This design was run with a modified .lib file in place of the original IHP SG13G2 PDK's. Gate delays, capacitances and power were changed (see the excerpt below), so these are not the results of the original IHP SG13G2. The PDK's .lef, .gds and wire RC files are unchanged.

<file path="src/rtl/copro_sequencer.sv">
`default_nettype none

`ifndef TB_MANT_SIZE
`define TB_MANT_SIZE 23
`endif
`ifndef TB_EXP_SIZE
`define TB_EXP_SIZE 8
`endif

// +--------------------------------------------------------------------------+
// | Module   : copro_sequencer                                               |
// | Purpose  : Multicycle floating-point coprocessor sequencer. Captures two |
// |            operands and an opcode, holds the captured values for         |
// |            EXEC_CYCLES cycles while a combinational add/sub/mul settles, |
// |            then latches the result and pulses done.                      |
// | Ports    : clk, reset_n (async, active-low)                              |
// |            start, opcode[1:0], op_a, op_b       - request                |
// |            busy, done, result, err, ovr         - status / result        |
// | Revision : 1.0 - initial release                                         |
// +--------------------------------------------------------------------------+
// Float format: {sign, exponent[Ne-1:0], mantissa[Nm-1:0]}, bias 2^(Ne-1)-1.
// Exponent 0 is zero (no subnormals); results are truncated; exponent
// underflow flushes to zero, overflow saturates to the largest finite value.
// Status outputs are registered from the state, so they trail the state
// register by one cycle (done is high in the cycle after the DONE state).
module copro_sequencer #(
  parameter int Nm          = `TB_MANT_SIZE,
  parameter int Ne          = `TB_EXP_SIZE,
  parameter int EXEC_CYCLES = 2
) (
  input  logic             clk,
  input  logic             reset_n,
  input  logic             start,
  input  logic [1:0]       opcode,
  input  logic [Ne+Nm:0]   op_a,
  input  logic [Ne+Nm:0]   op_b,
  output logic             busy,
  output logic             done,
  output logic [Ne+Nm:0]   result,
  output logic             err,
  output logic             ovr
);

  localparam int W    = Ne + Nm + 1;
  localparam int BIAS = (1 << (Ne - 1)) - 1;
  localparam int EMAX = (1 << Ne) - 1;
  localparam logic [3:0] CNT_INIT = 4'(EXEC_CYCLES - 1);
  localparam logic [1:0] OP_ILLEGAL = 2'b11;

  typedef enum logic [1:0] {
    S_IDLE = 2'd0,
    S_EXEC = 2'd1,
    S_DONE = 2'd2
  } state_t;

  // Largest finite magnitude, used when the exponent overflows.
  function automatic logic [W-1:0] f_sat(input logic sgn);
    return {sgn, {(Ne-1){1'b1}}, 1'b0, {Nm{1'b1}}};
  endfunction

  function automatic logic [W-1:0] f_mul(input logic [W-1:0] a, input logic [W-1:0] b);
    logic            sgn;
    logic [Ne-1:0]   ea, eb;
    logic [2*Nm+1:0] prod;
    logic [Nm-1:0]   mant;
    int              e;
    sgn  = a[W-1] ^ b[W-1];
    ea   = a[W-2:Nm];
    eb   = b[W-2:Nm];
    prod = {{(Nm+1){1'b0}}, 1'b1, a[Nm-1:0]} * {{(Nm+1){1'b0}}, 1'b1, b[Nm-1:0]};
    e    = int'(ea) + int'(eb) - BIAS;
    // Product of two [1,2) significands lies in [1,4): at most one renormalising shift.
    if (prod[2*Nm+1]) begin
      mant = prod[2*Nm:Nm+1];
      e    = e + 1;
    end else begin
      mant = prod[2*Nm-1:Nm];
    end
    if (ea == '0 || eb == '0 || e <= 0) return '0;
    if (e >= EMAX) return f_sat(sgn);
    return {sgn, e[Ne-1:0], mant};
  endfunction

  function automatic logic [W-1:0] f_add_sub(input logic [W-1:0] a, input logic [W-1:0] b,
                                             input logic sub);
    logic          sa, sb, sl;
    logic [Ne-1:0] el, es;
    logic [Nm+1:0] ml, ms, sum, sh;
    logic [Nm-1:0] mant;
    int            diff, e, msb;
    sa = a[W-1];
    sb = b[W-1] ^ sub;
    // Order by magnitude so the subtraction below never goes negative.
    if (a[W-2:0] >= b[W-2:0]) begin
      sl = sa; el = a[W-2:Nm]; es = b[W-2:Nm];
      ml = (el == '0) ? '0 : {2'b01, a[Nm-1:0]};
      ms = (es == '0) ? '0 : {2'b01, b[Nm-1:0]};
    end else begin
      sl = sb; el = b[W-2:Nm]; es = a[W-2:Nm];
      ml = (el == '0) ? '0 : {2'b01, b[Nm-1:0]};
      ms = (es == '0) ? '0 : {2'b01, a[Nm-1:0]};
    end
    diff = int'(el) - int'(es);
    ms   = (diff > Nm + 1) ? '0 : (ms >> diff);
    sum  = (sa == sb) ? (ml + ms) : (ml - ms);
    e    = int'(el);
    if (sum == '0) return '0;
    if (sum[Nm+1]) begin
      mant = sum[Nm:1];
      e    = e + 1;
    end else begin
      // Cancellation: bring the leading one back to the hidden-bit position.
      msb = 0;
      for (int i = 0; i <= Nm; i++) begin
        if (sum[i]) msb = i;
      end
      sh   = sum << (Nm - msb);
      mant = sh[Nm-1:0];
      e    = e - (Nm - msb);
    end
    if (e <= 0) return '0;
    if (e >= EMAX) return f_sat(sl);
    return {sl, e[Ne-1:0], mant};
  endfunction

  state_t         state_q, state_d;
  logic [3:0]     cnt_q, cnt_d;
  logic [W-1:0]   a_q, a_d, b_q, b_d;
  logic [1:0]     opc_q, opc_d;
  logic [W-1:0]   result_q, result_d;
  logic           busy_q, busy_d, done_q, done_d, err_q, err_d, ovr_q, ovr_d;
  logic [W-1:0]   alu_res;

  // Multicycle path: settles from the captured registers during EXEC.
  always_comb begin
    alu_res = '0;
    case (opc_q)
      2'b00:   alu_res = f_add_sub(a_q, b_q, 1'b0);
      2'b01:   alu_res = f_add_sub(a_q, b_q, 1'b1);
      2'b10:   alu_res = f_mul(a_q, b_q);
      default: alu_res = '0;
    endcase
  end

  always_comb begin
    state_d  = state_q;
    cnt_d    = cnt_q;
    a_d      = a_q;
    b_d      = b_q;
    opc_d    = opc_q;
    result_d = result_q;
    busy_d   = (state_q != S_IDLE);
    done_d   = (state_q == S_DONE);
    err_d    = (state_q == S_DONE) && (opc_q == OP_ILLEGAL);
    ovr_d    = ovr_q | (start && (state_q != S_IDLE));
    case (state_q)
      S_IDLE: begin
        if (start) begin
          a_d     = op_a;
          b_d     = op_b;
          opc_d   = opcode;
          cnt_d   = CNT_INIT;
          state_d = S_EXEC;
        end
      end
      S_EXEC: begin
        if (cnt_q == 4'd0) begin
          state_d = S_DONE;
          if (opc_q != OP_ILLEGAL) result_d = alu_res;
        end else begin
          cnt_d = cnt_q - 4'd1;
        end
      end
      S_DONE:  state_d = S_IDLE;
      default: state_d = S_IDLE;
    endcase
  end

  always_ff @(posedge clk or negedge reset_n) begin
    if (!reset_n) begin
      state_q  <= S_IDLE;
      cnt_q    <= '0;
      a_q      <= '0;
      b_q      <= '0;
      opc_q    <= '0;
      result_q <= '0;
      busy_q   <= 1'b0;
      done_q   <= 1'b0;
      err_q    <= 1'b0;
      ovr_q    <= 1'b0;
    end else begin
      state_q  <= state_d;
      cnt_q    <= cnt_d;
      a_q      <= a_d;
      b_q      <= b_d;
      opc_q    <= opc_d;
      result_q <= result_d;
      busy_q   <= busy_d;
      done_q   <= done_d;
      err_q    <= err_d;
      ovr_q    <= ovr_d;
    end
  end

  assign busy   = busy_q;
  assign done   = done_q;
  assign result = result_q;
  assign err    = err_q;
  assign ovr    = ovr_q;

endmodule

`default_nettype wire

</file>
<file path="config.mk">
export PLATFORM = ihp-sg13g2
export DESIGN_NAME = copro_sequencer
export DESIGN_NICKNAME = d
export VERILOG_FILES = /design/src/rtl/copro_sequencer.sv
export SDC_FILE = /design/constraint.sdc
export NUM_CORES = 2
export LEC_CHECK = 0
export BUFFER_PORTS_ARGS = -buffer_cell sg13g2_buf_2
export CAP_MARGIN = 30
export CELL_PAD_IN_SITES_DETAIL_PLACEMENT = 1
export CELL_PAD_IN_SITES_GLOBAL_PLACEMENT = 2
export CORE_MARGIN = 20
export CORE_UTILIZATION = 44
export CTS_BUF_LIST = sg13g2_buf_8
export CTS_CLUSTER_SIZE = 7
export DETAILED_ROUTE_END_ITERATION = 16
export LIB_FILES = /design/modified/sg13g2_stdcell_typ_1p20V_25C.lib
export PLACE_DENSITY_LB_ADDON = 0.1
export SLEW_MARGIN = 30
export SYNTH_ARGS = -nofsm -noshare
export SYNTH_HDL_FRONTEND = slang
export SYNTH_SLANG_ARGS = --single-unit
</file>
<file path="constraint.sdc">
create_clock -name clk -period 27.7 [get_ports clk]
set_clock_uncertainty 0.05 [all_clocks]
set_input_delay 4.155 -clock clk [delete_from_list [all_inputs] [get_ports clk]]
set_output_delay 4.155 -clock clk [all_outputs]
set_load 0.1 [all_outputs]
</file>
<file path="ihp-sg13g2_excerpts/config.mk">
# Excerpt of ihp-sg13g2/config.mk
# A value set with ?= is a default, which the design's own settings replace.
export DONT_USE_CELLS += \
sg13g2_lgcp_1 \
sg13g2_sighold \
sg13g2_slgcp_1 \
sg13g2_dfrbp_2
export IO_PLACER_V ?= Metal2
export IO_PLACER_H ?= Metal3
export CORE_MARGIN ?= 17.5
export PLACE_DENSITY ?= 0.65
export MIN_ROUTING_LAYER    ?= Metal2
export MAX_ROUTING_LAYER    ?= Metal5
</file>
<file path="ihp-sg13g2_excerpts/tech.lef">
# Excerpt of ihp-sg13g2/lef/sg13g2_tech.lef
LAYER Metal2
  TYPE ROUTING ;
  DIRECTION VERTICAL ;
  PITCH 0.48 ;
  WIDTH 0.20 ;
END Metal2
LAYER Metal3
  TYPE ROUTING ;
  DIRECTION HORIZONTAL ;
  PITCH 0.42 ;
  WIDTH 0.20 ;
END Metal3
LAYER Metal4
  TYPE ROUTING ;
  DIRECTION VERTICAL ;
  PITCH 0.48 ;
  WIDTH 0.20 ;
END Metal4
LAYER Metal5
  TYPE ROUTING ;
  DIRECTION HORIZONTAL ;
  PITCH 0.42 ;
  WIDTH 0.20 ;
END Metal5
# Excerpt of ihp-sg13g2/lef/sg13g2_stdcell.lef
SITE CoreSite
  CLASS CORE ;
  SIZE 0.48 BY 3.78 ;
END CoreSite
</file>
<file path="ihp-sg13g2_excerpts/setRC.tcl">
# Excerpt of ihp-sg13g2/setRC.tcl
# kohm/um and pF/um, for estimates until the routed wires are extracted.
set_layer_rc -layer Metal2 -resistance 2.53519E-03 -capacitance 1.69121E-04
set_layer_rc -layer Metal3 -resistance 1.54329E-03 -capacitance 1.82832E-04
set_layer_rc -layer Metal4 -resistance 6.31424E-04 -capacitance 1.66454E-04
set_layer_rc -layer Metal5 -resistance 6.84051E-04 -capacitance 8.57431E-05
set_wire_rc -signal -resistance 2.07259E-03 -capacitance 1.73072E-04
set_wire_rc -clock -resistance 2.48603E-03 -capacitance 1.44812E-04
</file>
<file path="ihp-sg13g2_excerpts/modified/cells.lib">
/* modified .lib (not the original values) */
/* An excerpt, not the whole library; the values are the modified ones that the flow read. Cells:
   for some kinds of gate, the type with the most instances after synthesis. It also covers part of
   the worst setup path after synthesis. Delay tables are given for some arcs of that path, cut to
   the rows and columns near its slews and loads. Of an arc's conditions, only those that set its
   delay on the path are kept. The other tables are samples, cut to their first index points. Other
   cells, attributes and tables are omitted. */
/* /design/modified/sg13g2_stdcell_typ_1p20V_25C.lib (modified) */
library (sg13g2_stdcell_typ_1p20V_25C) {
  delay_model : table_lookup;
  capacitive_load_unit (1,pf);
  leakage_power_unit : "1pW";
  time_unit : "1ns";
  voltage_unit : "1V";
  input_threshold_pct_fall : 50;
  input_threshold_pct_rise : 50;
  nom_voltage : 1.2;
  output_threshold_pct_fall : 50;
  output_threshold_pct_rise : 50;
  slew_lower_threshold_pct_fall : 20;
  slew_lower_threshold_pct_rise : 20;
  slew_upper_threshold_pct_fall : 80;
  slew_upper_threshold_pct_rise : 80;
  power_lut_template (POWER_7x7ds1) {
    variable_1 : input_transition_time;
    variable_2 : total_output_net_capacitance;
  }
  lu_table_template (TIMING_DELAY_7x7ds1) {
    variable_1 : input_net_transition;
    variable_2 : total_output_net_capacitance;
  }
  cell (sg13g2_a21oi_1) {
    area : 9.072;
    cell_leakage_power : 152.254;
    pin (Y) {
      direction : "output";
      function : "!((A1*A2)+B1)";
    }
    pin (A1) {
      direction : "input";
      capacitance : 0.00277281;
    }
    pin (A2) {
      direction : "input";
      capacitance : 0.00280553;
    }
    pin (B1) {
      direction : "input";
      capacitance : 0.00264803;
    }
  }
  cell (sg13g2_a21oi_2) {
    area : 14.5152;
    pin (Y) {
      direction : "output";
      function : "!((A1*A2)+B1)";
      timing () {
        related_pin : "A1";
        timing_sense : negative_unate;
        timing_type : combinational;
        cell_rise (TIMING_DELAY_7x7ds1) {
          index_1 ("0.0966, 0.174");
          index_2 ("0.001, 0.0468");
          values ( \
            "0.0740277, 0.231982", \
            "0.0882636, 0.261823" \
          );
        }
      }
    }
    pin (A1) {
      direction : "input";
      capacitance : 0.005348;
    }
    pin (A2) {
      direction : "input";
      capacitance : 0.00559386;
    }
    pin (B1) {
      direction : "input";
      capacitance : 0.0051889;
    }
  }
  cell (sg13g2_and2_1) {
    area : 9.072;
    cell_leakage_power : 181.645;
    pin (X) {
      direction : "output";
      function : "(A*B)";
    }
    pin (A) {
      direction : "input";
      capacitance : 0.00305107;
    }
    pin (B) {
      direction : "input";
      capacitance : 0.00304334;
    }
  }
  cell (sg13g2_and2_2) {
    area : 10.8864;
    pin (X) {
      direction : "output";
      function : "(A*B)";
      timing () {
        related_pin : "B";
        timing_sense : positive_unate;
        timing_type : combinational;
        cell_rise (TIMING_DELAY_7x7ds1) {
          index_1 ("0.0186, 0.0966");
          index_2 ("0.001, 0.0468");
          values ( \
            "0.119207, 0.226621", \
            "0.165581, 0.273969" \
          );
        }
      }
    }
    pin (A) {
      direction : "input";
      capacitance : 0.00304637;
    }
    pin (B) {
      direction : "input";
      capacitance : 0.00306386;
    }
  }
  cell (sg13g2_buf_1) {
    area : 7.2576;
    cell_leakage_power : 152.237;
    pin (X) {
      direction : "output";
      function : "A";
    }
    pin (A) {
      direction : "input";
      capacitance : 0.00242183;
    }
  }
  cell (sg13g2_buf_8) {
    area : 23.5872;
    pin (X) {
      direction : "output";
      function : "A";
      timing () {
        related_pin : "A";
        timing_sense : positive_unate;
        timing_type : combinational;
        cell_fall (TIMING_DELAY_7x7ds1) {
          index_1 ("0.0186, 0.0966");
          index_2 ("0.001, 0.1872, 0.312");
          values ( \
            "0.102126, 0.208306, 0.266169", \
            "0.162321, 0.270461, 0.328421" \
          );
        }
      }
    }
    pin (A) {
      direction : "input";
      capacitance : 0.00916538;
    }
  }
  cell (sg13g2_dfrbpq_1) {
    area : 48.9888;
    cell_leakage_power : 612.619;
    pin (Q) {
      direction : "output";
      function : "IQ";
      timing () {
        related_pin : "CLK";
        timing_sense : non_unate;
        timing_type : rising_edge;
        cell_fall (TIMING_DELAY_7x7ds1) {
          index_1 ("0.0186, 0.0966, 0.174");
          index_2 ("0.001, 0.0234");
          values ( \
            "0.155828, 0.211209", \
            "0.193813, 0.249322", \
            "0.219349, 0.274828" \
          );
        }
      }
    }
    pin (CLK) {
      direction : "input";
      capacitance : 0.00229883;
    }
    pin (D) {
      direction : "input";
      capacitance : 0.00117828;
    }
    pin (RESET_B) {
      direction : "input";
      capacitance : 0.00422193;
    }
    ff (IQ,IQN) {
      clear : "RESET_B'";
      clocked_on : "CLK";
      next_state : "D";
    }
  }
  cell (sg13g2_inv_1) {
    area : 5.4432;
    cell_leakage_power : 84.4243;
    pin (Y) {
      direction : "output";
      function : "!(A)";
      timing () {
        related_pin : "A";
        timing_sense : negative_unate;
        timing_type : combinational;
        cell_rise (TIMING_DELAY_7x7ds1) {
          index_1 ("0.0186, 0.0966");
          index_2 ("0.001, 0.0234");
          values ( \
            "0.0337261, 0.139231", \
            "0.0653268, 0.208902" \
          );
        }
      }
    }
    pin (A) {
      direction : "input";
      capacitance : 0.00312552;
    }
  }
  cell (sg13g2_mux2_1) {
    area : 18.144;
    cell_leakage_power : 211.852;
    pin (X) {
      direction : "output";
      function : "(!S*A0)+(S*A1)";
      timing () {
        related_pin : "A0";
        timing_sense : positive_unate;
        timing_type : combinational;
        cell_rise (TIMING_DELAY_7x7ds1) {
          index_1 ("0.0186, 0.0966");
          index_2 ("0.001, 0.0234, 0.039");
          values ( \
            "0.0972031, 0.184091, 0.238706", \
            "0.140898, 0.228195, 0.282929" \
          );
        }
      }
    }
    pin (A0) {
      direction : "input";
      capacitance : 0.00322544;
    }
    pin (A1) {
      direction : "input";
      capacitance : 0.00334615;
    }
    pin (S) {
      direction : "input";
      capacitance : 0.00585836;
    }
  }
  cell (sg13g2_nand2_1) {
    area : 7.2576;
    cell_leakage_power : 64.9965;
    pin (Y) {
      direction : "output";
      function : "!(A*B)";
      internal_power () {
        related_pin : "B";
        rise_power (POWER_7x7ds1) {
          index_1 ("0.0186, 0.0966");
          index_2 ("0.001, 0.0234, 0.039");
          values ( \
            "0.00222505, 0.00239335, 0.00236519", \
            "0.00205104, 0.00223807, 0.002244" \
          );
        }
      }
    }
    pin (A) {
      direction : "input";
      capacitance : 0.00239532;
    }
    pin (B) {
      direction : "input";
      capacitance : 0.00247184;
    }
  }
  cell (sg13g2_nand3b_1) {
    area : 12.7008;
    pin (Y) {
      direction : "output";
      function : "!(!A_N*B*C)";
      timing () {
        related_pin : "A_N";
        timing_sense : positive_unate;
        timing_type : combinational;
        cell_rise (TIMING_DELAY_7x7ds1) {
          index_1 ("0.0186, 0.0966");
          index_2 ("0.001, 0.0234, 0.039");
          values ( \
            "0.0977361, 0.21271, 0.289841", \
            "0.157258, 0.273358, 0.350749" \
          );
        }
      }
    }
    pin (A_N) {
      direction : "input";
      capacitance : 0.00184472;
    }
    pin (B) {
      direction : "input";
      capacitance : 0.00246766;
    }
    pin (C) {
      direction : "input";
      capacitance : 0.00248157;
    }
  }
  cell (sg13g2_nor2_1) {
    area : 7.2576;
    cell_leakage_power : 108.63;
    pin (Y) {
      direction : "output";
      function : "!(A+B)";
    }
    pin (A) {
      direction : "input";
      capacitance : 0.00377044;
    }
    pin (B) {
      direction : "input";
      capacitance : 0.00361963;
    }
  }
  cell (sg13g2_nor4_2) {
    area : 21.7728;
    pin (Y) {
      direction : "output";
      function : "!(A+B+C+D)";
      timing () {
        related_pin : "C";
        timing_sense : negative_unate;
        timing_type : combinational;
        cell_rise (TIMING_DELAY_7x7ds1) {
          index_1 ("0.0186, 0.0966");
          index_2 ("0.001, 0.0468");
          values ( \
            "0.0997237, 0.399492", \
            "0.12553, 0.427966" \
          );
        }
      }
    }
    pin (A) {
      direction : "input";
      capacitance : 0.00714101;
    }
    pin (B) {
      direction : "input";
      capacitance : 0.00708928;
    }
    pin (C) {
      direction : "input";
      capacitance : 0.00703335;
    }
    pin (D) {
      direction : "input";
      capacitance : 0.00686212;
    }
  }
  cell (sg13g2_o21ai_1) {
    area : 9.072;
    cell_leakage_power : 93.7136;
    pin (Y) {
      direction : "output";
      function : "!((A1+A2)*B1)";
      timing () {
        related_pin : "A1";
        timing_sense : negative_unate;
        timing_type : combinational;
        cell_rise (TIMING_DELAY_7x7ds1) {
          index_1 ("0.0186, 0.0966, 0.174");
          index_2 ("0.001, 0.0234");
          values ( \
            "0.078873, 0.26388", \
            "0.112511, 0.302118", \
            "0.134383, 0.334843" \
          );
        }
      }
      internal_power () {
        related_pin : "B1";
        rise_power (POWER_7x7ds1) {
          index_1 ("0.0186, 0.0966");
          index_2 ("0.001, 0.0234, 0.039");
          values ( \
            "0.00205411, 0.00267701, 0.00266777", \
            "0.00186809, 0.00239073, 0.002438" \
          );
        }
      }
    }
    pin (A1) {
      direction : "input";
      capacitance : 0.00418072;
    }
    pin (A2) {
      direction : "input";
      capacitance : 0.00414234;
    }
    pin (B1) {
      direction : "input";
      capacitance : 0.00397994;
    }
  }
  cell (sg13g2_or2_1) {
    area : 9.072;
    cell_leakage_power : 124.087;
    pin (X) {
      direction : "output";
      function : "(A+B)";
    }
    pin (A) {
      direction : "input";
      capacitance : 0.0025675;
    }
    pin (B) {
      direction : "input";
      capacitance : 0.002389;
    }
  }
  cell (sg13g2_or3_2) {
    area : 14.5152;
    pin (X) {
      direction : "output";
      function : "(A+B+C)";
      timing () {
        related_pin : "A";
        timing_sense : positive_unate;
        timing_type : combinational;
        cell_fall (TIMING_DELAY_7x7ds1) {
          index_1 ("0.0186, 0.0966");
          index_2 ("0.001, 0.0468");
          values ( \
            "0.242307, 0.373846", \
            "0.281855, 0.414252" \
          );
        }
      }
    }
    pin (A) {
      direction : "input";
      capacitance : 0.00268912;
    }
    pin (B) {
      direction : "input";
      capacitance : 0.0026224;
    }
    pin (C) {
      direction : "input";
      capacitance : 0.00249258;
    }
  }
  cell (sg13g2_xnor2_1) {
    area : 14.5152;
    cell_leakage_power : 188.924;
    pin (Y) {
      direction : "output";
      function : "!(A^B)";
      internal_power () {
        related_pin : "B";
        rise_power (POWER_7x7ds1) {
          index_1 ("0.0186, 0.0966");
          index_2 ("0.001, 0.0234");
          values ( \
            "0.00859103, 0.00855533", \
            "0.00822687, 0.00839713" \
          );
        }
      }
    }
    pin (A) {
      direction : "input";
      capacitance : 0.00489096;
    }
    pin (B) {
      direction : "input";
      capacitance : 0.00442683;
    }
  }
  cell (sg13g2_xor2_1) {
    area : 14.5152;
    pin (X) {
      direction : "output";
      function : "(A^B)";
      timing () {
        related_pin : "B";
        timing_sense : positive_unate;
        timing_type : combinational;
        when : "!A";
        cell_fall (TIMING_DELAY_7x7ds1) {
          index_1 ("0.0186, 0.0966");
          index_2 ("0.001, 0.0234");
          values ( \
            "0.0817741, 0.143295", \
            "0.1133, 0.176279" \
          );
        }
      }
    }
    pin (A) {
      direction : "input";
      capacitance : 0.00499838;
    }
    pin (B) {
      direction : "input";
      capacitance : 0.00446798;
    }
  }
}
</file>
Results with the modified .lib:
---- Use of the excerpt's cells after synthesis ----
instances and area
  cell type                      number  area (sq um)
  nand2_1                        1,212   8,796.2
  o21ai_1                        814     7,384.6
  xnor2_1                        779     11,307.3
  nor2_1                         619     4,492.5
  a21oi_1                        510     4,626.7
  buf_1                          492     3,570.7
  xor2_1                         282     4,093.3
  and2_1                         252     2,286.1
  or2_1                          212     1,923.3
  mux2_1                         202     3,665.1
  inv_1                          201     1,094.1
  dfrbpq_1                       108     5,290.8
  buf_8                          105     2,476.7
  nand3b_1                       42      533.4
  a21oi_2                        12      174.2
  nor4_2                         9       196.0
  or3_2                          3       43.5
  and2_2                         1       10.9
  types not in the excerpt (29)  2,037   23,401.8
  total                          7,892   85,367.1

---- Worst setup path after synthesis, arc by arc ----
No wires, ideal clock.
launch
  path type ............................... reg-to-reg
  launch clock arrival .................... 0.0000 ns
arc by arc
  cell type        timing arc  edge in and out  slew at the input (ns)  load (pF)  arc delay (ns)
  dfrbpq_1         CLK->Q      rise->fall       0.0000                  0.0179     0.1886
  buf_16           A->X        fall->fall       0.0637                  0.0326     0.1461
  xor2_1           B->X        fall->fall       0.0382                  0.0038     0.0974
  buf_4            A->X        fall->fall       0.0486                  0.0240     0.1505
  or3_2            A->X        fall->fall       0.0551                  0.0090     0.2839
  buf_8            A->X        fall->fall       0.0730                  0.0146     0.1520
  or4_1            B->X        fall->fall       0.0372                  0.0090     0.3172
  buf_8            A->X        fall->fall       0.0902                  0.0269     0.1724
  nor4_2           A->Y        fall->rise       0.0453                  0.0096     0.1868
  or2_1            B->X        rise->rise       0.1588                  0.0093     0.1863
  buf_8            A->X        rise->rise       0.0751                  0.0257     0.1507
  nor2_2           A->Y        rise->fall       0.0467                  0.0090     0.0485
  [36 not listed]  -           -                -                       -          -
  nand2_2          A->Y        fall->rise       0.1217                  0.0045     0.0881
  xor2_1           B->X        rise->rise       0.0695                  0.0062     0.1265
  nand3b_1         A_N->Y      rise->rise       0.0830                  0.0071     0.1783
  nor4_2           B->Y        rise->fall       0.1010                  0.0070     0.0771
  nor4_2           C->Y        fall->rise       0.0506                  0.0093     0.1650
  buf_8            A->X        rise->rise       0.1543                  0.0170     0.1920
  and2_2           B->X        rise->rise       0.0464                  0.0186     0.1770
  buf_16           A->X        rise->rise       0.0780                  0.0291     0.1462
  nand3b_1         B->Y        rise->fall       0.0388                  0.0054     0.1599
  a21oi_2          A1->Y       fall->rise       0.1354                  0.0053     0.0968
  a21oi_2          B1->Y       rise->fall       0.0648                  0.0045     0.0406
  nand2_2          B->Y        fall->rise       0.1036                  0.0012     0.0894
at the end point
  data arrival time ....................... 9.2844 ns
  required time ........................... 27.5168 ns
  setup slack ............................. 18.2325 ns

Results with the modified .lib:
==> results by group <==
Worst setup path
  • CP endpoint kind: flip-flop
  • Critical path's slowest cell: nand3_1
  • Crit path launch type: flip-flop
  • Most frequent CP cell: buf_1
  • WP data required: 28.01 ns
  • RR Startpoint: a_q[24]$_DFFE_PN0P_
  • Crit path kind: flip-flop to flip-flop
  • Crit path launch: a_q[24]$_DFFE_PN0P_
  • CP max stage delay: 0.85 ns
  • Critical path arrival: 14.94 ns
  • Crit-path max FO: 8

GRT
  • Largest net degree at the start of global routing: 17
  • First-pass GRT wire length: 392000 um
  • Initial antenna violation count: 2
  • Overflow left after global routing: 0
  • Vias in the first global route: 53000
  • Total GRT Usage: 0.145

Timing
  • Tmin final: 14.63 ns
  • RSZ-0062 raised after global routing: no
  • Highest Clock Rate: 68.3 MHz
  • Hold Fails Final Rpt: 0
  • Final period utilization: 0.528
  • Rel. slew slack: 0.502
  • Least-Margin Pin Slew: 1.25 ns
  • Max-fanout violation count: 1
  • Total negative slack: 0 ns
  • Final setup vio count: 0
  • Final Slew Violations: 0

Synth
  • Synthesized area: 85400 um^2
  • Post-synth top flop: dfrbpq_1
  • Syn Inst Count: 7892
  • Seq/Total Area, Yosys: 0.0620
  • Flops & latches, synth: 108
  • Post-synth top area share: 0.132
  • Count of cell types in the netlist: 47
  • Synth top area cells: xnor2_1, nand2_1, o21ai_1, dfrbpq_1, a21oi_1
  • Mean post-synth cell area: 10.8 um^2
  • Area leader, netlist: xnor2_1
  • Synth Net Count: 7961
  • Yosys warnings: 1

Clock tree
  • Max Buffers Root-to-Sink: 2
  • CTS Buf Count: 17
  • CTS resizes: 0
  • Post-CTS Setup Repair Bufs: 0
  • H-tree levels: 4
  • CTS Sinks: 108
  • CTS tree: done
  • Hold_buf cts: 0
  • CTS Root Cell: buf_8
  • Clk slew on worst S/H paths: 0.07 ns
  • Clock Latency Late Sink: 0.49 ns

Cells and area
  • Commonest cells after routing, fill and taps aside: nand2_1, o21ai_1, xnor2_1
  • Fill cell count: 15300
  • Nets: 7686
  • Area growth syn-to-layout: -5.87%
  • Multi-input combinational cell area: 68000 um^2
  • Ratio of cells with drive above 1 in the final layout: 0.0281
  • Commonest non-fill, non-tap cell in the layout: nand2_1
  • # diodes: 0
  • Sequential Area: 5290 um^2

Floorplanning
  • Overall die height: 480 um
  • Tapcell Cnt: 0
  • Die width: 480 um
  • Die ar.: 231000 um^2
  • Initial core utilization: 0.446
  • Std-Cell Rows: 115
  • Ports: 105
  • Core region area: 191000 um^2

Drt
  • Via count: 52900
  • Initial DRC count: 3082
  • Wire per inst: 35.1 um
  • Routed wire length: 268000 um
  • DRT Pass-1 Iters: 5
  • Vias per Instance: 6.95
  • Detail Route Antenna Nets: 0
  • Drt drc: 0

Run
  • Max_cap viols: 0

Min path
  • Hold WC Path Type: flip-flop to flip-flop
  • Hold path start: ovr$_DFF_PN0_

Placed design
  • I/O Buffers: 104
  • GP Congestion: 0.552
  • Hpwl dp: 230000 um

Run status
  • Violated checks: fanout limit
  • Status: complete, but fails checks
-- Yosys cell counts, types with 202 or more instances --
library cell	number
xnor2_1	779
o21ai_1	814
nand3_1	210
a21oi_1	510
and2_1	252
nand2_1	1212
mux2_1	202
or2_1	212
nor2_1	619
xor2_1	282
buf_2	262
buf_1	492
a22oi_1	202
-- state kept, by name, indices dropped and copies added, names as in the netlist --
name,count
err,1
opc_q,2
result,32
ovr,1
cnt_q,4
done,1
state_q,2
a_q,32
busy,1
b_q,32
-- per-layer routing --
layer | up-vias | routed length, um | GRT usage
Metal5 | - | 1050 | 0.00180
Metal4 | 36 | 13600 | 0.00770
Metal3 | 1546 | 127000 | 0.251
Metal2 | 25400 | 126000 | 0.326
Metal1 | 25900 | - | -
-- worst paths after layout --
path / slack (ns) / cells past startpoint / end
max: 13.07 / 43 / result[11]$_DFFE_PN0P_
min: 0.25 / 1 / ovr$_DFF_PN0_
max reg2reg: 13.07 / 43 / result[11]$_DFFE_PN0P_
min reg2reg: 0.25 / 1 / ovr$_DFF_PN0_
max in group asynchronous: 21.15 / 6 / b_q[4]$_DFFE_PN0P_
min in group asynchronous: 3.99 / 1 / a_q[27]$_DFFE_PN0P_
-- final cells by class --
class,count,share of cell area
Clock inverter,4,0.000271
Inverter,213,0.0150
Sequential cell,108,0.0658
Timing Repair Buffer,719,0.0673
Clock buffer,17,0.00499
Multi-Input combinational cell,6558,0.847
-- kinds of logic after synthesis --
logic type,after synthesis,synth area share
buffers and inverters,1226,0.141
AOI/OAI and AO/OA,1917,0.229
DFF,108,0.0620
xor gates and xnor gates,1061,0.180
muxes,228,0.0545
and+or+nand+nor,3352,0.333
-- through the flow --
| stage | setup WS, ns | hold slack, ns | cell area [um^2] | cells | utilization |
|---|---|---|---|---|---|
| floorplan | 18.23 | 0.277 | 85400 | 7892 | - |
| global placement | 13.82 | 0.231 | 79900 | 7598 | 0.418 |
| detailed placement | 13.51 | 0.234 | 79900 | 7598 | 0.418 |
| CTS | 13.44 | 0.253 | 80400 | 7619 | 0.420 |
| global route | 12.13 | 0.268 | 80400 | 7619 | 0.420 |
| finish | 13.07 | 0.250 | 80400 | 7619 | 0.420 |
-- worst max-delay path, delay by kind of cell, from the launching register on --
kind	cells	cell delay [ns]
DFF	1	0.26
and+or+nand+nor	20	7.61
muxes	1	0.29
buffers and inverters	11	4.07
AOI/OAI and AO/OA	10	2.10
xor gates and xnor gates	1	0.13
Power is left out: the tool's default activity adds up to more than one toggle a clock period on the data nets, which glitch-free logic cannot reach.
